The PDK used here is IHP SG13G2 with a modified .lib file: the timing, capacitance and power values were changed, while the .lef, .gds and wire RC files are unchanged. All results below are for the modified .lib, and differ from what the original PDK gives.

[src/rtl/mem_access_pkg.sv]
// Shared types for the MEM stage: aluop encodings, pipeline payload structs,
// the transaction FSM state enum and small opcode classification helpers.
package project_types;

    typedef logic reset_status_t;
    localparam reset_status_t RST_ENABLE = 1'b1;

    localparam logic [7:0] EXE_LB_OP  = 8'b1110_0000;
    localparam logic [7:0] EXE_LBU_OP = 8'b1110_0100;
    localparam logic [7:0] EXE_LH_OP  = 8'b1110_0001;
    localparam logic [7:0] EXE_LHU_OP = 8'b1110_0101;
    localparam logic [7:0] EXE_LW_OP  = 8'b1110_0011;
    localparam logic [7:0] EXE_SB_OP  = 8'b1110_1000;
    localparam logic [7:0] EXE_SH_OP  = 8'b1110_1001;
    localparam logic [7:0] EXE_SW_OP  = 8'b1110_1011;
    localparam logic [7:0] EXE_LL_OP  = 8'b1111_0000;
    localparam logic [7:0] EXE_SC_OP  = 8'b1111_1000;

    typedef enum logic [1:0] {MEM_IDLE, MEM_WAIT, MEM_DONE} mem_state_t;

    typedef struct packed {
        logic        we;
        logic [4:0]  waddr;
        logic [31:0] wdata;
    } reg_t;

    typedef struct packed {
        logic [7:0]  aluop;
        logic [31:0] reg2;
    } alu_t;

    typedef logic [31:0] ram_addr_t;

    typedef struct packed {
        logic        we;
        logic [31:0] hi;
        logic [31:0] lo;
    } hilo_t;

    function automatic logic is_store_op(input logic [7:0] op);
        return (op == EXE_SB_OP) || (op == EXE_SH_OP) || (op == EXE_SW_OP) || (op == EXE_SC_OP);
    endfunction

    function automatic logic is_mem_op(input logic [7:0] op);
        return is_store_op(op) || (op == EXE_LB_OP) || (op == EXE_LBU_OP) || (op == EXE_LH_OP) ||
               (op == EXE_LHU_OP) || (op == EXE_LW_OP) || (op == EXE_LL_OP);
    endfunction

endpackage

[src/rtl/mem_access_align.sv]
// Byte-lane logic for big-endian data RAM: byte enables, store replication,
// load lane extraction with sign/zero extension, and misalignment detection.
module mem_align
    import project_types::*;
(
    input  logic [7:0]  aluop,
    input  logic [1:0]  offset,
    input  logic [31:0] store_src,
    input  logic [31:0] load_word,
    output logic [3:0]  sel,
    output logic [31:0] store_data,
    output logic [31:0] load_data,
    output logic        misaligned
);
    logic [7:0]  byte_lane;
    logic [15:0] half_lane;
    logic [3:0]  byte_sel;
    logic [3:0]  half_sel;

    always_comb begin
        byte_lane = load_word[31:24];
        case (offset)
            2'b01:   byte_lane = load_word[23:16];
            2'b10:   byte_lane = load_word[15:8];
            2'b11:   byte_lane = load_word[7:0];
            default: byte_lane = load_word[31:24];
        endcase
        half_lane = offset[1] ? load_word[15:0] : load_word[31:16];
        byte_sel  = 4'b1000 >> offset;
        half_sel  = offset[1] ? 4'b0011 : 4'b1100;
    end

    always_comb begin
        sel        = 4'b0000;
        store_data = 32'h0;
        load_data  = 32'h0;
        misaligned = 1'b0;
        case (aluop)
            EXE_LB_OP: begin
                sel       = byte_sel;
                load_data = {{24{byte_lane[7]}}, byte_lane};
            end
            EXE_LBU_OP: begin
                sel       = byte_sel;
                load_data = {24'h0, byte_lane};
            end
            EXE_LH_OP: begin
                sel        = half_sel;
                misaligned = offset[0];
                load_data  = {{16{half_lane[15]}}, half_lane};
            end
            EXE_LHU_OP: begin
                sel        = half_sel;
                misaligned = offset[0];
                load_data  = {16'h0, half_lane};
            end
            EXE_LW_OP, EXE_LL_OP: begin
                sel        = 4'b1111;
                misaligned = |offset;
                load_data  = load_word;
            end
            EXE_SB_OP: begin
                sel        = byte_sel;
                store_data = {4{store_src[7:0]}};
            end
            EXE_SH_OP: begin
                sel        = half_sel;
                misaligned = offset[0];
                store_data = {2{store_src[15:0]}};
            end
            EXE_SW_OP, EXE_SC_OP: begin
                sel        = 4'b1111;
                misaligned = |offset;
                store_data = store_src;
            end
            default: ;
        endcase
    end

endmodule

[src/rtl/mem_access.sv]
// MEM stage: passes ALU results through and runs request/ack data-RAM transactions.
// Define MEM_LLBIT_EN to add the LL/SC reservation bit.
module mem_access
    import project_types::*;
#(
    parameter int RAM_AW = 32
) (
    input  logic              clk,
    input  reset_status_t     rst,
    input  reg_t              mem_wreg_i,
    input  alu_t              mem_alu_i,
    input  logic [RAM_AW-1:0] mem_ramaddr_i,
    input  hilo_t             mem_hilo_i,
    output reg_t              wb_wreg_o,
    output hilo_t             wb_hilo_o,
    output logic              stallreq_o,
    output logic              addr_err_o,
    output logic              ram_req_o,
    output logic              ram_we_o,
    output logic [RAM_AW-1:0] ram_addr_o,
    output logic [3:0]        ram_sel_o,
    output logic [31:0]       ram_wdata_o,
    input  logic [31:0]       ram_rdata_i,
    input  logic              ram_ack_i
);
    mem_state_t  state_q, state_d;
    logic [31:0] rdata_q, rdata_d;
    logic [3:0]  sel;
    logic [31:0] store_data;
    logic [31:0] load_data;
    logic        misaligned;
    logic        is_mem;
    logic        is_store;
    logic        is_sc;
    logic        sc_fail;
    logic        issue;

    mem_align u_align (
        .aluop      (mem_alu_i.aluop),
        .offset     (mem_ramaddr_i[1:0]),
        .store_src  (mem_alu_i.reg2),
        .load_word  (rdata_q),
        .sel        (sel),
        .store_data (store_data),
        .load_data  (load_data),
        .misaligned (misaligned)
    );

    assign is_mem   = is_mem_op(mem_alu_i.aluop);
    assign is_store = is_store_op(mem_alu_i.aluop);
    assign is_sc    = (mem_alu_i.aluop == EXE_SC_OP);

`ifdef MEM_LLBIT_EN
    logic llbit_q, llbit_d;

    // A failed SC resolves in IDLE without touching the bus.
    assign sc_fail = is_sc && !llbit_q;

    always_comb begin
        llbit_d = llbit_q;
        if (state_q == MEM_DONE && is_mem) begin
            if (mem_alu_i.aluop == EXE_LL_OP) begin
                llbit_d = 1'b1;
            end else if (is_sc) begin
                llbit_d = 1'b0;
            end
        end
    end

    always_ff @(posedge clk) begin
        if (rst == RST_ENABLE) begin
            llbit_q <= 1'b0;
        end else begin
            llbit_q <= llbit_d;
        end
    end
`else
    assign sc_fail = 1'b0;
`endif

    always_comb begin
        state_d     = state_q;
        rdata_d     = rdata_q;
        issue       = 1'b0;
        wb_wreg_o   = mem_wreg_i;
        wb_hilo_o   = mem_hilo_i;
        stallreq_o  = 1'b0;
        addr_err_o  = 1'b0;
        ram_req_o   = 1'b0;
        ram_we_o    = 1'b0;
        ram_addr_o  = '0;
        ram_sel_o   = 4'b0000;
        ram_wdata_o = 32'h0;

        if (rst == RST_ENABLE) begin
            wb_wreg_o = '0;
            wb_hilo_o = '0;
            state_d   = MEM_IDLE;
        end else if (is_mem) begin
            case (state_q)
                MEM_IDLE: begin
                    if (misaligned) begin
                        addr_err_o   = 1'b1;
                        wb_wreg_o.we = 1'b0;
                    end else if (sc_fail) begin
                        wb_wreg_o.we    = 1'b1;
                        wb_wreg_o.wdata = 32'h0;
                    end else begin
                        issue   = 1'b1;
                        state_d = ram_ack_i ? MEM_DONE : MEM_WAIT;
                    end
                end
                MEM_WAIT: begin
                    issue = 1'b1;
                    if (ram_ack_i) begin
                        state_d = MEM_DONE;
                    end
                end
                MEM_DONE: begin
                    state_d = MEM_IDLE;
                    if (is_sc) begin
                        wb_wreg_o.we    = 1'b1;
                        wb_wreg_o.wdata = 32'd1;
                    end else if (!is_store) begin
                        wb_wreg_o.wdata = load_data;
                    end
                end
                default: state_d = MEM_IDLE;
            endcase

            // Register write is held off until DONE presents the final value.
            if (issue) begin
                if (ram_ack_i) begin
                    rdata_d = ram_rdata_i;
                end
                wb_wreg_o.we = 1'b0;
                stallreq_o   = 1'b1;
                ram_req_o    = 1'b1;
                ram_we_o     = is_store;
                ram_addr_o   = {mem_ramaddr_i[RAM_AW-1:2], 2'b00};
                ram_sel_o    = sel;
                ram_wdata_o  = is_store ? store_data : 32'h0;
            end
        end else begin
            state_d = MEM_IDLE;
        end
    end

    always_ff @(posedge clk) begin
        if (rst == RST_ENABLE) begin
            state_q <= MEM_IDLE;
            rdata_q <= 32'h0;
        end else begin
            state_q <= state_d;
            rdata_q <= rdata_d;
        end
    end

endmodule

[config.mk]
export PLATFORM = ihp-sg13g2
export DESIGN_NAME = mem_access
export DESIGN_NICKNAME = d
export VERILOG_FILES = /design/src/rtl/mem_access_pkg.sv /design/src/rtl/mem_access_align.sv /design/src/rtl/mem_access.sv
export SDC_FILE = /design/constraint.sdc
export NUM_CORES = 1
export LEC_CHECK = 0
export ABC_AREA = 1
export BUFFER_PORTS_ARGS = -buffer_cell sg13g2_buf_2
export CORE_AREA = 18 18 153 156
export CTS_BUF_LIST = sg13g2_buf_4 sg13g2_buf_8
export CTS_CLUSTER_DIAMETER = 120
export DETAILED_ROUTE_END_ITERATION = 8
export DIE_AREA = 0 0 171 174
export GPL_TIMING_DRIVEN = 0
export LIB_FILES = /design/modified/sg13g2_stdcell_typ_1p20V_25C.lib
export PLACE_DENSITY = 0.9
export SETUP_SLACK_MARGIN = 0.1
export SLEW_MARGIN = 20
export SYNTH_ARGS = -nofsm -noshare
export SYNTH_HDL_FRONTEND = slang
export SYNTH_SLANG_ARGS = --single-unit
[constraint.sdc]
create_clock -name clk -period 4.68 [get_ports clk]
set_input_delay 0.936 -clock clk [delete_from_list [all_inputs] [get_ports clk]]
set_output_delay 0.936 -clock clk [all_outputs]
set_load 0.02 [all_outputs]
[ihp-sg13g2_excerpts/config.mk]
# Excerpt of ihp-sg13g2/config.mk
# The design's config.mk overrides what is set with ?=.
export DONT_USE_CELLS += \
sg13g2_lgcp_1 \
sg13g2_sighold \
sg13g2_slgcp_1 \
sg13g2_dfrbp_2
export MIN_ROUTING_LAYER    ?= Metal2
export MAX_ROUTING_LAYER    ?= Metal5
[ihp-sg13g2_excerpts/tech.lef]
# Excerpt of ihp-sg13g2/lef/sg13g2_tech.lef
LAYER Metal1
  TYPE ROUTING ;
  DIRECTION HORIZONTAL ;
  PITCH 0.42 ;
  WIDTH 0.16 ;
END Metal1
LAYER Metal2
  TYPE ROUTING ;
  DIRECTION VERTICAL ;
  PITCH 0.48 ;
  WIDTH 0.20 ;
END Metal2
LAYER Metal3
  TYPE ROUTING ;
  DIRECTION HORIZONTAL ;
  PITCH 0.42 ;
  WIDTH 0.20 ;
END Metal3
LAYER Metal4
  TYPE ROUTING ;
  DIRECTION VERTICAL ;
  PITCH 0.48 ;
  WIDTH 0.20 ;
END Metal4
LAYER Metal5
  TYPE ROUTING ;
  DIRECTION HORIZONTAL ;
  PITCH 0.42 ;
  WIDTH 0.20 ;
END Metal5
# Excerpt of ihp-sg13g2/lef/sg13g2_stdcell.lef
SITE CoreSite
  CLASS CORE ;
  SIZE 0.48 BY 3.78 ;
END CoreSite
[ihp-sg13g2_excerpts/setRC.tcl]
# Excerpt of ihp-sg13g2/setRC.tcl
# kohm/um and pF/um, for estimates until the routed wires are extracted.
set_layer_rc -layer Metal2 -resistance 2.53519E-03 -capacitance 1.69121E-04
set_layer_rc -layer Metal3 -resistance 1.54329E-03 -capacitance 1.82832E-04
set_layer_rc -layer Metal4 -resistance 6.31424E-04 -capacitance 1.66454E-04
set_layer_rc -layer Metal5 -resistance 6.84051E-04 -capacitance 8.57431E-05
set_wire_rc -signal -resistance 2.07259E-03 -capacitance 1.73072E-04
set_wire_rc -clock -resistance 2.48603E-03 -capacitance 1.44812E-04
[ihp-sg13g2_excerpts/modified/cells.lib]
/* modified .lib: these are not the original PDK's values */
/* Excerpt of the modified library that the flow read. It holds, for a selection of cell families,
   the type with the most total area after synthesis of the first run. Some cells of the worst setup
   path after layout of the first run are included. Some of that path's arcs have their delay table,
   with only the index points near the path's slews and loads. The other tables are samples, cut to
   their first index points. Other cells, attributes and tables are omitted. */
/* /design/modified/sg13g2_stdcell_typ_1p20V_25C.lib (modified) */
library (sg13g2_stdcell_typ_1p20V_25C) {
  delay_model : table_lookup;
  capacitive_load_unit (1,pf);
  leakage_power_unit : "1pW";
  time_unit : "1ns";
  voltage_unit : "1V";
  input_threshold_pct_fall : 50;
  input_threshold_pct_rise : 50;
  nom_voltage : 1.2;
  output_threshold_pct_fall : 50;
  output_threshold_pct_rise : 50;
  slew_lower_threshold_pct_fall : 20;
  slew_lower_threshold_pct_rise : 20;
  slew_upper_threshold_pct_fall : 80;
  slew_upper_threshold_pct_rise : 80;
  power_lut_template (POWER_7x7ds1) {
    variable_1 : input_transition_time;
    variable_2 : total_output_net_capacitance;
  }
  lu_table_template (TIMING_DELAY_7x7ds1) {
    variable_1 : input_net_transition;
    variable_2 : total_output_net_capacitance;
  }
  power_lut_template (passive_POWER_7x1ds1) {
    variable_1 : input_transition_time;
  }
  cell (sg13g2_a21o_1) {
    area : 12.7008;
    cell_leakage_power : 144.049;
    pin (X) {
      direction : "output";
      function : "((A1*A2)+B1)";
      timing () {
        related_pin : "A1";
        timing_sense : positive_unate;
        timing_type : combinational;
        cell_rise (TIMING_DELAY_7x7ds1) {
          index_1 ("0.0186, 0.0966");
          index_2 ("0.001, 0.0234, 0.039");
          values ( \
            "0.135691, 0.254453, 0.328395", \
            "0.19596, 0.314931, 0.388838" \
          );
        }
      }
    }
    pin (A1) {
      direction : "input";
      capacitance : 0.00239147;
    }
    pin (A2) {
      direction : "input";
      capacitance : 0.00247046;
    }
    pin (B1) {
      direction : "input";
      capacitance : 0.00231583;
    }
  }
  cell (sg13g2_buf_1) {
    area : 7.2576;
    cell_leakage_power : 83.8409;
    pin (X) {
      direction : "output";
      function : "A";
    }
    pin (A) {
      direction : "input";
      capacitance : 0.00224076;
    }
  }
  cell (sg13g2_buf_2) {
    area : 9.072;
    pin (X) {
      direction : "output";
      function : "A";
      timing () {
        related_pin : "A";
        timing_sense : positive_unate;
        timing_type : combinational;
        cell_fall (TIMING_DELAY_7x7ds1) {
          index_1 ("0.0186, 0.0966");
          index_2 ("0.001, 0.0468");
          values ( \
            "0.0866877, 0.174047", \
            "0.138207, 0.227412" \
          );
        }
      }
    }
    pin (A) {
      direction : "input";
      capacitance : 0.00259307;
    }
  }
  cell (sg13g2_dfrbpq_1) {
    area : 48.9888;
    cell_leakage_power : 806.615;
    pin (Q) {
      direction : "output";
      function : "IQ";
      timing () {
        related_pin : "CLK";
        timing_sense : non_unate;
        timing_type : rising_edge;
        cell_rise (TIMING_DELAY_7x7ds1) {
          index_1 ("0.0186, 0.0966, 0.174");
          index_2 ("0.001, 0.0234, 0.039");
          values ( \
            "0.303245, 0.429819, 0.513852", \
            "0.376133, 0.503822, 0.58808", \
            "0.425931, 0.553385, 0.637622" \
          );
        }
      }
    }
    pin (CLK) {
      direction : "input";
      capacitance : 0.00335131;
      internal_power () {
        rise_power (passive_POWER_7x1ds1) {
          index_1 ("0.0186, 0.0966, 0.174");
          values ( \
            "0.0110468, 0.0106605, 0.0106869" \
          );
        }
      }
    }
    pin (D) {
      direction : "input";
      capacitance : 0.00171774;
    }
    pin (RESET_B) {
      direction : "input";
      capacitance : 0.00615486;
    }
    ff (IQ,IQN) {
      clear : "RESET_B'";
      clocked_on : "CLK";
      next_state : "D";
    }
  }
  cell (sg13g2_inv_1) {
    area : 5.4432;
    cell_leakage_power : 92.6147;
    pin (Y) {
      direction : "output";
      function : "!(A)";
      timing () {
        related_pin : "A";
        timing_sense : negative_unate;
        timing_type : combinational;
        cell_fall (TIMING_DELAY_7x7ds1) {
          index_1 ("0.0186, 0.0966");
          index_2 ("0.001, 0.0234");
          values ( \
            "0.0298257, 0.108222", \
            "0.0595263, 0.176775" \
          );
        }
      }
      internal_power () {
        related_pin : "A";
        rise_power (POWER_7x7ds1) {
          index_1 ("0.0186, 0.0966");
          index_2 ("0.001, 0.0234, 0.039");
          values ( \
            "0.00188278, 0.00242114, 0.00241373", \
            "0.00188222, 0.00212145, 0.00221651" \
          );
        }
      }
    }
    pin (A) {
      direction : "input";
      capacitance : 0.0031542;
    }
  }
  cell (sg13g2_nand2_1) {
    area : 7.2576;
    cell_leakage_power : 92.62;
    pin (Y) {
      direction : "output";
      function : "!(A*B)";
      timing () {
        related_pin : "A";
        timing_sense : negative_unate;
        timing_type : combinational;
        cell_rise (TIMING_DELAY_7x7ds1) {
          index_1 ("0.0186, 0.0966");
          index_2 ("0.001, 0.0234");
          values ( \
            "0.0236267, 0.0903347", \
            "0.0454538, 0.134694" \
          );
        }
        cell_fall (TIMING_DELAY_7x7ds1) {
          index_1 ("0.0186, 0.0966, 0.174");
          index_2 ("0.001, 0.0234");
          values ( \
            "0.0313553, 0.129108", \
            "0.0550484, 0.172223", \
            "0.0684036, 0.209246" \
          );
        }
      }
      internal_power () {
        related_pin : "B";
        rise_power (POWER_7x7ds1) {
          index_1 ("0.0186, 0.0966, 0.174");
          index_2 ("0.001, 0.0234");
          values ( \
            "0.00153452, 0.00165058", \
            "0.00141451, 0.0015435", \
            "0.00150603, 0.00149498" \
          );
        }
      }
    }
    pin (A) {
      direction : "input";
      capacitance : 0.00245304;
    }
    pin (B) {
      direction : "input";
      capacitance : 0.0025314;
    }
  }
  cell (sg13g2_nor2_1) {
    area : 7.2576;
    cell_leakage_power : 65.5096;
    pin (Y) {
      direction : "output";
      function : "!(A+B)";
    }
    pin (A) {
      direction : "input";
      capacitance : 0.00340556;
    }
    pin (B) {
      direction : "input";
      capacitance : 0.00326935;
    }
  }
  cell (sg13g2_nor2_2) {
    area : 10.8864;
    pin (Y) {
      direction : "output";
      function : "!(A+B)";
      timing () {
        related_pin : "A";
        timing_sense : negative_unate;
        timing_type : combinational;
        cell_fall (TIMING_DELAY_7x7ds1) {
          index_1 ("0.0186, 0.0966");
          index_2 ("0.001, 0.0234");
          values ( \
            "0.0340485, 0.0731763", \
            "0.0704015, 0.132431" \
          );
        }
      }
    }
    pin (A) {
      direction : "input";
      capacitance : 0.00649972;
    }
    pin (B) {
      direction : "input";
      capacitance : 0.00627684;
    }
  }
  cell (sg13g2_o21ai_1) {
    area : 9.072;
    cell_leakage_power : 113.976;
    pin (Y) {
      direction : "output";
      function : "!((A1+A2)*B1)";
      timing () {
        related_pin : "A1";
        timing_sense : negative_unate;
        timing_type : combinational;
        cell_rise (TIMING_DELAY_7x7ds1) {
          index_1 ("0.0186, 0.0966, 0.174");
          index_2 ("0.001, 0.0234");
          values ( \
            "0.0795414, 0.266116", \
            "0.113464, 0.304678", \
            "0.135522, 0.33768" \
          );
        }
      }
    }
    pin (A1) {
      direction : "input";
      capacitance : 0.00354013;
    }
    pin (A2) {
      direction : "input";
      capacitance : 0.00350763;
    }
    pin (B1) {
      direction : "input";
      capacitance : 0.00337011;
    }
  }
  cell (sg13g2_tiehi) {
    area : 7.2576;
    cell_leakage_power : 48.7755;
    pin (L_HI) {
      direction : "output";
      function : "1";
    }
  }
}
(results with the modified .lib)
### Cells and area after synthesis of the first run, for the excerpt's cell types

Instances and area:

| library cell | number | area (µm²) |
|---|---|---|
| nand2_1 | 375 | 2721.6 |
| dfrbpq_1 | 34 | 1665.6 |
| inv_1 | 262 | 1426.1 |
| o21ai_1 | 37 | 335.7 |
| nor2_1 | 40 | 290.3 |
| buf_1 | 33 | 239.5 |
| a21o_1 | 8 | 101.6 |
| buf_2 | 6 | 54.4 |
| nor2_2 | 1 | 10.9 |
| tiehi | 1 | 7.3 |
| other types (13) | 203 | 2104.7 |
| all cells | 1000 | 8957.7 |

### Cell delays on the worst setup path of the routed design of the first run

With extracted wires. A load is pins plus wire; the timer also models wire resistance, so a delay can differ from the table's value at that load.

| launch | value |
|---|---|
| path type | input port to output port |
| arrival at the input port | 0.9360 ns |

Arc by arc:

| library cell | timing arc | transitions | input wire delay (ns) | input slew (ns) | fanout | output load (pF) | arc delay (ns) |
|---|---|---|---|---|---|---|---|
| buf_2 | A -> X | fall -> fall | 0.0001 | 0.0002 | 2 | 0.0122 | 0.0956 |
| inv_2 | A -> Y | fall -> rise | 0.0001 | 0.0430 | 3 | 0.0122 | 0.0616 |
| nand2_1 | A -> Y | rise -> fall | 0.0000 | 0.0527 | 3 | 0.0126 | 0.0969 |
| nor2_1 | A -> Y | fall -> rise | 0.0001 | 0.0889 | 2 | 0.0078 | 0.1514 |
| nand2_1 | B -> Y | rise -> fall | 0.0001 | 0.1249 | 1 | 0.0095 | 0.1113 |
| buf_8 | A -> X | fall -> fall | 0.0001 | 0.0787 | 3 | 0.0213 | 0.1403 |
| buf_4 | A -> X | fall -> fall | 0.0002 | 0.0358 | 8 | 0.0446 | 0.1428 |
| nand2_1 | A -> Y | fall -> rise | 0.0004 | 0.0678 | 1 | 0.0049 | 0.0516 |
| buf_4 | A -> X | rise -> rise | 0.0000 | 0.0425 | 8 | 0.0383 | 0.1620 |
| nor2_2 | A -> Y | rise -> fall | 0.0004 | 0.0760 | 3 | 0.0108 | 0.0853 |
| nand3_1 | A -> Y | fall -> rise | 0.0001 | 0.0607 | 2 | 0.0160 | 0.0915 |
| buf_8 | A -> X | rise -> rise | 0.0002 | 0.0947 | 3 | 0.0131 | 0.1386 |
| buf_2 | A -> X | rise -> rise | 0.0001 | 0.0336 | 8 | 0.0354 | 0.1646 |
| nand3b_1 | B -> Y | rise -> fall | 0.0002 | 0.1151 | 1 | 0.0165 | 0.1952 |
| buf_8 | A -> X | fall -> fall | 0.0004 | 0.1796 | 4 | 0.0220 | 0.1902 |
| buf_8 | A -> X | fall -> fall | 0.0003 | 0.0427 | 3 | 0.0112 | 0.1109 |
| buf_2 | A -> X | fall -> fall | 0.0001 | 0.0293 | 8 | 0.0278 | 0.1446 |
| nand2_1 | A -> Y | fall -> rise | 0.0006 | 0.0772 | 1 | 0.0062 | 0.0592 |
| nand2_1 | A -> Y | rise -> fall | 0.0001 | 0.0465 | 1 | 0.0044 | 0.0556 |
| nand2_1 | A -> Y | fall -> rise | 0.0000 | 0.0425 | 1 | 0.0051 | 0.0436 |
| inv_1 | A -> Y | rise -> fall | 0.0000 | 0.0703 | 1 | 0.0048 | 0.0674 |
| buf_2 | A -> X | fall -> fall | 0.0000 | 0.0451 | 1 | 0.0221 | 0.1445 |

| end of the path | value |
|---|---|
| data arrival time | 3.4447 ns |
| required time | 3.7440 ns |
| setup slack | 0.2993 ns |

(results with the modified .lib)
==> impl_metrics.ini, run 1 <==
[die]
core-area_sq_mm = 0.01829
die_x_microns = 171
dieArea_sq_mm = 0.02975
initial_core_util_pct = 48.98
taps = 0
die_h_microns = 174
ioPinCount = 385
rows = 36

[layout]
regArea_sq_mm = 0.001666
area_growth_pct = 48.80
antenna_cells = 0
fillers = 1003
fin_cells = 1487
drive_gt1_share_pct = 30.93
design_area_sq_mm = 0.01333
fin_nets = 1693
multi_input_area_sq_mm = 0.005104

[pwr]
p_leak_nw = 356.7
ir_drop_v = 0.002748
p_per_area_mw_per_mm2 = 64.78
total_power_w = 0.0008634

[clock_tree]
clkSinkCount = 34
clk_latency_ns = 0.34
cts_max_level = 3
cts_buffer_depth = 2
clkSlewWorstSetupHoldPaths_ns = 0.06
numCtsBuffers = 9
clk_root_buffer_cell = buf_4
cts_tree = built

[timing]
hold_viol_final = 0
drv_fanout = 0
rsz0062_at_grt = yes
finalCriticalPeriod_ns = 4.381
worst-slew-pin-transition_ns = 0.3984
skew_ns = 0.008929
finalSetupViolCount = 0
maxSlewViolCount = 0
fmax_mhz = 228.3
hold_ws_ns = 0.6727
period_share_pct = 93.61
finalSetupTns_ns = 0
maxSlewHeadroom_pct = 84.11

[setup_path]
required_ns = 3.74
critPathKind = in -> out
critPathArrivalTime_ns = 3.44
crit_path_end_kind = output port
cp_max_fo = 8
start_kind = input port

[synth]
synthMuxAreaShare_pct = 0
synth_comb_area_leader = simple AND/OR/NAND/NOR gates
synth.cell_area_sq_mm = 0.008958
ys_seq_elements = 34
synth_top_flop_cell = dfrbpq_1
synth_area_leader_cell = nand2_1
yosysWarnings = 1
ys_top_cells_by_count = nand2_1, inv_1, nand3_1
synth_most_common_cell = nand2_1
synth_area_leaders = nand2_1, dfrbpq_1, inv_1
syn_inst = 1000
synth-simple-area-share_pct = 52.06
yosys.area.top_type_share_pct = 30.38
yosysSeqAreaShare_pct = 18.59
synth-compound-area-share_pct = 4.882
synth_xor_area_share_pct = 0
avgSynthCellArea_sq_um = 8.958
synth.distinct_cells = 23

[route]
wl_metal4_mm = 1.555
num_vias = 7278
firstDrtPassIters = 5
drc = 0
dr_wl_metal3_mm = 14.78
wl_per_cell_microns = 22.27
drtAntennaViolNets = 0
wl_mm = 33.12
viasPerCell = 4.894
metal2_length_mm = 16.73
drt-initial-drc-count = 581

[global_route]
grt_pass1_vias = 6851
grt_pass1_wl_mm = 48.15
grt_max_degree = 9
antenna_found_initial = 0
gr-usage-all-layers_pct = 14.26
overflow = 0

[min_path]
hold_class = reg -> reg

[placement]
place_inst = 1468
place_congestion = 0.6639
dp_hpwl_mm = 29.36
port_buffers = 380
placed_cell_area_sq_mm = 0.01304

[run_status]
outcome = completed

[flow_run]
drv_cap = 0
-- power breakdown --
part / switching (W) / internal [W]
Combinational: 0.000128 / 0.000119
Clock: 0.0000823 / 0.000134
Sequential: 0.00000210 / 0.000397
Total: 0.000212 / 0.000651
-- routing by layer --
metal	GRT usage (%)	vias up	share of wire [%]
Metal1	-	3830	-
Metal2	35.23	3159	51
Metal3	22.77	285	45
Metal4	0.2535	4	4.7
Metal5	0	-	0.16
-- layout make-up --
class                      instances  share of cell area, %
inverter                         271                  11.30
tie                               36                  1.960
sequential                        34                  12.50
buffer                            60                  5.105
timing repair buffer             438                  29.21
multi-input combinational        633                  38.29
clock buffer                      15                  1.634
-- worst max-delay path, cell delays in order --
cell,delay (ns)
buf_2,0.10
inv_2,0.06
nand2_1,0.10
nor2_1,0.15
nand2_1,0.11
buf_8,0.14
buf_4,0.14
nand2_1,0.05
buf_4,0.16
nor2_2,0.09
nand3_1,0.09
buf_8,0.14
buf_2,0.16
nand3b_1,0.20
buf_8,0.19
buf_8,0.11
buf_2,0.14
nand2_1,0.06
nand2_1,0.06
nand2_1,0.04
inv_1,0.07
buf_2,0.14
-- timing repair --
action | in CTS | in global routing
hold endpoints to repair | 0 | 0
endpoints found under the setup margin | 9 | 24
hold buffers | 0 | 0
pin swaps | 0 | 1
cloned | 0 | 0
setup buffers | 0 | 4
gates resized for setup | 3 | 10
-- sequential cells by signal, summed over array words and instances, names as in the netlist --
signal   flops
rdata_q     32
state_q      2
-- cell usage in the layout, fill, tap and decap left out --
cell,Yosys,final
a21o_1,8,8
nand2_2,14,14
buf_8,8,9
nand2b_2,1,1
inv_2,5,5
dfrbpq_1,34,34
inv_1,262,262
nand2b_1,4,4
buf_2,6,396
o21ai_1,37,37
buf_1,33,80
nand2_1,375,375
inv_4,4,4
buf_4,13,28
nor2b_2,1,1
nor2_2,1,2
tiehi,1,34
tielo,1,2
nand3_1,101,101
nor2_1,40,39
nand4_1,17,17
nand3b_1,4,4
nor2b_1,30,30
-- path summary, 6_finish.rpt --
check | startpoint | end | slack, ns | cells after the start
min reg2reg | rdata_q[6] | rdata_q[6] | 0.67 | 4
min | rdata_q[6] | rdata_q[6] | 0.67 | 4
max | mem_alu_i[34] | wb_wreg_o[0] | 0.30 | 22
max reg2reg | state_q[0] | state_q[0] | 2.60 | 13
-- per-stage QoR --
stage | setup WS (ns) | util, %
global route | 0.05267 | 72.88
floorplan | 1.154 | -
CTS | 0.1925 | 72.54
finish | 0.2993 | 72.88
global placement | 0.8386 | 69.18
detailed placement | 0.04104 | 71.32
-- cells by family after synthesis --
group / after synthesis
AND/OR/NAND/NOR: 588
buffers and inverters: 331
AO/OA/AOI/OAI: 45
flip-flops: 34
other: 2
No activity file was read; power rests on OpenSTA's default activity.
==> run 2, diff against run 1 <==
--- a/config.mk
+++ b/config.mk
@@ -14,7 +14,8 @@
 export DIE_AREA = 0 0 171 174
 export GPL_TIMING_DRIVEN = 0
 export LIB_FILES = /design/modified/sg13g2_stdcell_typ_1p20V_25C.lib
-export PLACE_DENSITY = 0.9
+export PLACE_DENSITY = 0.95
+export RECOVER_POWER = 25
 export SETUP_SLACK_MARGIN = 0.1
 export SLEW_MARGIN = 20
 export SYNTH_ARGS = -nofsm -noshare
(results with the modified .lib)
==> impl_metrics.ini, run 2 (same netlist as run 1, synthesis figures left out) <==
[timing]
hold_viol_final = 0
worst-slew-pin-transition_ns = 0.3839
rsz0062_at_grt = no
skew_ns = 0.005825
period_share_pct = 92.85
fmax_mhz = 230.1
hold_ws_ns = 0.6702
finalSetupViolCount = 0
maxSlewHeadroom_pct = 84.69
drv_fanout = 0
finalCriticalPeriod_ns = 4.346
finalSetupTns_ns = 0
maxSlewViolCount = 0

[setup_path]
r2r-end = rdata_q[30]
crit_path_end_kind = output port
start_kind = input port
r2r-start = state_q[0]
cp_max_fo = 8
critPathKind = in -> out
ff2ff_path_depth = 13
critPathArrivalTime_ns = 3.41
reg2reg_slack_ns = 2.43
required_ns = 3.74

[global_route]
grt_max_degree = 9
grt_pass1_wl_mm = 48.36
grt_pass1_vias = 6867
overflow = 0
gr-usage-all-layers_pct = 14.31
antenna_found_initial = 0

[layout]
antenna_cells = 0
fillers = 1009
reg.largest.list = rdata_q x32, state_q x2
layout_common_cells = nand2_1, buf_2, inv_1
largest_reg_flops = 32
area_growth_pct = 47.88
final_common_cell = nand2_1
fin_nets = 1692
regMostFlops = rdata_q
post-route-util_pct = 72.43
drive_gt1_share_pct = 28.53

[clock_tree]
clk_latency_ns = 0.34
cts_tree = built
cts_buffer_depth = 2
clkSinkCount = 34
cts_max_level = 3
clkSlewWorstSetupHoldPaths_ns = 0.06
ctsHoldBuffers = 0
numCtsBuffers = 9
clk_root_buffer_cell = buf_4

[flow_run]
drv_cap = 0

[route]
wl_mm = 33.48
drtAntennaViolNets = 0
num_vias = 7456
firstDrtPassIters = 5
viasPerCell = 5.017
drc = 0
top_layer = Metal5
wl_metal4_mm = 1.930
drt-initial-drc-count = 592
dr_wl_metal3_mm = 14.85
wl_per_cell_microns = 22.53
metal2_length_mm = 16.69

[die]
core-area_sq_mm = 0.01829
initial_core_util_pct = 48.98
ioPinCount = 385
dieArea_sq_mm = 0.02975
taps = 0
die_h_microns = 174
rows = 36
die_x_microns = 171

[pwr]
p_per_area_mw_per_mm2 = 64.94
p_leak_nw = 360.0
total_power_w = 0.0008602
ir_drop_v = 0.001281

[placement]
port_buffers = 380
place_congestion = 0.6231
dp_hpwl_mm = 29.67

[run_status]
outcome = completed

[min_path]
whs_endpoint = rdata_q[13]
min_from = rdata_q[13]
hold_depth = 4
hold_class = reg -> reg
==> run 2: changes by cell type in the layout (fill, tap and decap cells not counted) <==
cell,delta
buf_1,+30
buf_2,-30
buf_4,-3
dlygate4sd2_1,+2
inv_1,+1
inv_4,-1
nand2_1,+1
nand2_2,-1
nor2_1,+1
nor2_2,-1
==> run 2: critical path: stages <==
cell      delay (ns)
buf_2           0.07
nand3_1         0.17
nor2_1          0.16
nand2_1         0.11
buf_8           0.14
buf_4           0.14
nand2_1         0.05
buf_4           0.16
nor2_2          0.09
nand3_1         0.10
buf_8           0.14
buf_2           0.16
nand3b_1        0.17
buf_8           0.18
buf_8           0.11
buf_2           0.15
nand2_1         0.06
nand2_1         0.07
nand2_2         0.05
inv_1           0.04
buf_2           0.13
==> run 2: how the worst max path moves through the flow <==
stage / slack [ns] / startpoint / to / depth (start not counted)
CTS: 0.15 / mem_alu_i[38] / wb_wreg_o[0] / 21
detailed placement: 0.03 / mem_alu_i[34] / wb_wreg_o[28] / 23
floorplan: 1.15 / mem_alu_i[38] / stallreq_o / 14
finish: 0.33 / mem_alu_i[38] / wb_wreg_o[25] / 21
global placement: 0.83 / mem_alu_i[38] / wb_wreg_o[0] / 18
global route: 0.08 / mem_alu_i[34] / wb_wreg_o[0] / 22
==> run 2: timing repair <==
action | 4_1_cts | 5_1_grt
setup buffers | 0 | 3
hold endpoints to repair | 0 | 0
pin swaps | 0 | 1
gates resized for setup | 2 | 10
endpoints found under the setup margin | 9 | 18
==> run 2: final cells by class <==
type / instances / area [sq um] / area share (%)
plain buffers: 60 / 665.9 / 5.027
clock buffers: 15 / 217.7 / 1.644
inverters: 271 / 1501 / 11.33
multi-input cells: 633 / 5097 / 38.47
flip-flops and latches: 34 / 1666 / 12.57
tie cells: 36 / 261.3 / 1.972
repair buffers: 437 / 3839 / 28.98
==> run 2: power breakdown <==
part           switching (W)  total, W  internal, W
logic               0.000129  0.000246     0.000117
registers         0.00000222  0.000399     0.000397
clock network      0.0000803  0.000215     0.000134
total               0.000212  0.000860     0.000648
==> run 2: per-stage QoR <==
step / instances / instance area (sq um) / setup WS [ns]
after floorplan: 1034 / 9204 / 1.154
after global placement: 1414 / 12650 / 0.8341
after detailed placement: 1468 / 13040 / 0.03250
after CTS: 1483 / 13270 / 0.1509
after global routing: 1486 / 13250 / 0.07981
final: 1486 / 13250 / 0.3345
==> run 2: metal layers <==
metal / vias to the layer above / global-route usage [%]
Metal3: 329 / 22.53
Metal4: 2 / 0.3429
Metal1: 3832 / -
Metal2: 3293 / 35.65
Metal5: - / 0
==> run 3, diff against run 2 <==
==> constraint.sdc (replaced) <==
create_clock -name clk -period 4.68 [get_ports clk]
set_input_delay 0 -clock clk [delete_from_list [all_inputs] [get_ports clk]]
set_output_delay 0 -clock clk [all_outputs]
set_load 0.02 [all_outputs]
(results with the modified .lib)
==> impl_metrics.ini, run 3 (same netlist as run 1, synthesis figures left out) <==
[clock_tree]
clkSinkCount = 34
numCtsBuffers = 9
clk_latency_ns = 0.34
clkSlewWorstSetupHoldPaths_ns = 0.07
cts_tree = built
cts_max_level = 3
clk_root_buffer_cell = buf_4
cts_buffer_depth = 2
post-cts-setup-buffers = 0

[global_route]
grt_pass1_wl_mm = 48.77
overflow = 0
grt_max_degree = 9
gr-usage-all-layers_pct = 14.43
grt_pass1_vias = 6943
antenna_found_initial = 0

[timing]
rsz0062_at_grt = no
finalSetupTns_ns = 0
maxSlewHeadroom_pct = 85.13
fmax_mhz = 331.3
period_share_pct = 64.50
drv_fanout = 0
hold_viol_final = 0
finalSetupViolCount = 0
finalCriticalPeriod_ns = 3.018
maxSlewViolCount = 0
worst-slew-pin-transition_ns = 0.3728
skew_ns = 0.005377

[route]
drtAntennaViolNets = 0
metal2_length_mm = 16.86
num_vias = 7559
drt-initial-drc-count = 608
dr_wl_metal3_mm = 14.85
firstDrtPassIters = 5
drc = 0
wl_metal4_mm = 1.976
wl_mm = 33.70
wl_per_cell_microns = 22.54
viasPerCell = 5.056

[run_status]
outcome = completed

[pwr]
ir_drop_v = 0.0009889
p_per_area_mw_per_mm2 = 65.04
p_leak_nw = 357.1

[die]
taps = 0
die_h_microns = 174
die_x_microns = 171
initial_core_util_pct = 48.98
core-area_sq_mm = 0.01829
rows = 36
ioPinCount = 385
dieArea_sq_mm = 0.02975

[layout]
final_common_cell = nand2_1
area_growth_pct = 48.69
layout_common_cells = nand2_1, buf_2, inv_1
fillers = 1003
reg.largest.list = rdata_q x32, state_q x2
largest_reg_flops = 32
fin_nets = 1701
regMostFlops = rdata_q
antenna_cells = 0
post-route-util_pct = 72.83
drive_gt1_share_pct = 26.56

[min_path]
min_from = ram_rdata_i[3]
hold_depth = 5
whs_endpoint = rdata_q[3]
hold_class = in -> reg

[setup_path]
r2r-end = rdata_q[2]
critPathKind = in -> out
cp_max_fo = 8
required_ns = 4.68
critPathArrivalTime_ns = 3.02
crit_path_end_kind = output port
r2r-start = state_q[0]
ff2ff_path_depth = 13
reg2reg_slack_ns = 2.42
start_kind = input port

[flow_run]
drv_cap = 0

[placement]
port_buffers = 380
place_congestion = 0.6231
dp_hpwl_mm = 29.67
-- run 3: changes by cell type in the layout (fill, tap and decap cells not counted) --
cell           change
dlygate4sd3_1     +12
buf_1             +23
inv_1              +1
dlygate4sd2_1      -1
inv_2              -1
buf_2             -22
nor2_2             -1
nor2_1             +1
buf_8              -3
-- run 3: repair_timing --
action                                 CTS  global route
setup endpoints to repair                0             0
endpoints found under the hold margin   12             0
hold buffers                            12             0
resized for setup                        0             0
-- run 3: layout make-up --
class	instances	area, sq um	area share (%)
buffer	60	624.2	4.686
multi-input combinational	633	5093	38.24
sequential	34	1666	12.51
tie	36	261.3	1.962
inverter	271	1499	11.25
timing repair buffer	446	3959	29.72
clock buffer	15	217.7	1.635
-- run 3: report_power, final --
| part | switching (W) | internal (W) |
|---|---|---|
| Sequential | 0.00000220 | 0.000397 |
| Combinational | 0.000130 | 0.000121 |
| Clock | 0.0000812 | 0.000134 |
| Total | 0.000213 | 0.000653 |
-- run 3: how the worst max path moves through the flow --
stage | startpoint | end
2_1_floorplan | mem_alu_i[38] | rdata_q[17]
3_3_place_gp | mem_alu_i[38] | rdata_q[29]
3_5_place_dp | mem_alu_i[34] | wb_wreg_o[28]
4_1_cts | mem_alu_i[34] | wb_wreg_o[28]
5_1_grt | mem_alu_i[34] | wb_wreg_o[24]
6_report | mem_alu_i[34] | wb_wreg_o[24]
-- run 3: per-stage QoR --
step / instance area, sq um / hold slack, ns / cells / setup slack [ns] / power [W]
finish: 13320 / 0.01616 / 1495 / 1.662 / 0.0008664
detailed placement: 13040 / 0.2414 / 1468 / 1.905 / 0.0006513
floorplan: 9204 / 0.1034 / 1034 / 3.015 / 0.0005173
CTS: 13460 / 0.0003287 / 1495 / 1.904 / 0.0008705
global placement: 12650 / 0.2210 / 1414 / 2.638 / 0.0006385
global route: 13320 / 0.01752 / 1495 / 1.320 / 0.0009015
-- run 3: routing by layer --
layer | vias to the layer above | part of all wire, % | track usage, %
Metal2 | 3348 | 50 | 36.02
Metal3 | 359 | 44 | 22.53
Metal1 | 3849 | - | -
Metal4 | 3 | 5.9 | 0.5218
Metal5 | - | 0.036 | 0
-- run 3: critical path, stage by stage --
cell,delay (ns)
buf_2,0.09
inv_2,0.06
nand2_1,0.07
nor2_1,0.09
nand2_1,0.05
buf_1,0.16
buf_1,0.29
nand2_1,0.09
buf_1,0.21
nor2_1,0.23
nand3_1,0.16
buf_1,0.20
buf_1,0.23
nand2_2,0.10
inv_4,0.09
nand2b_2,0.05
nand2_2,0.07
inv_4,0.09
buf_8,0.12
buf_1,0.27
nand2_2,0.09
inv_1,0.06
buf_2,0.15
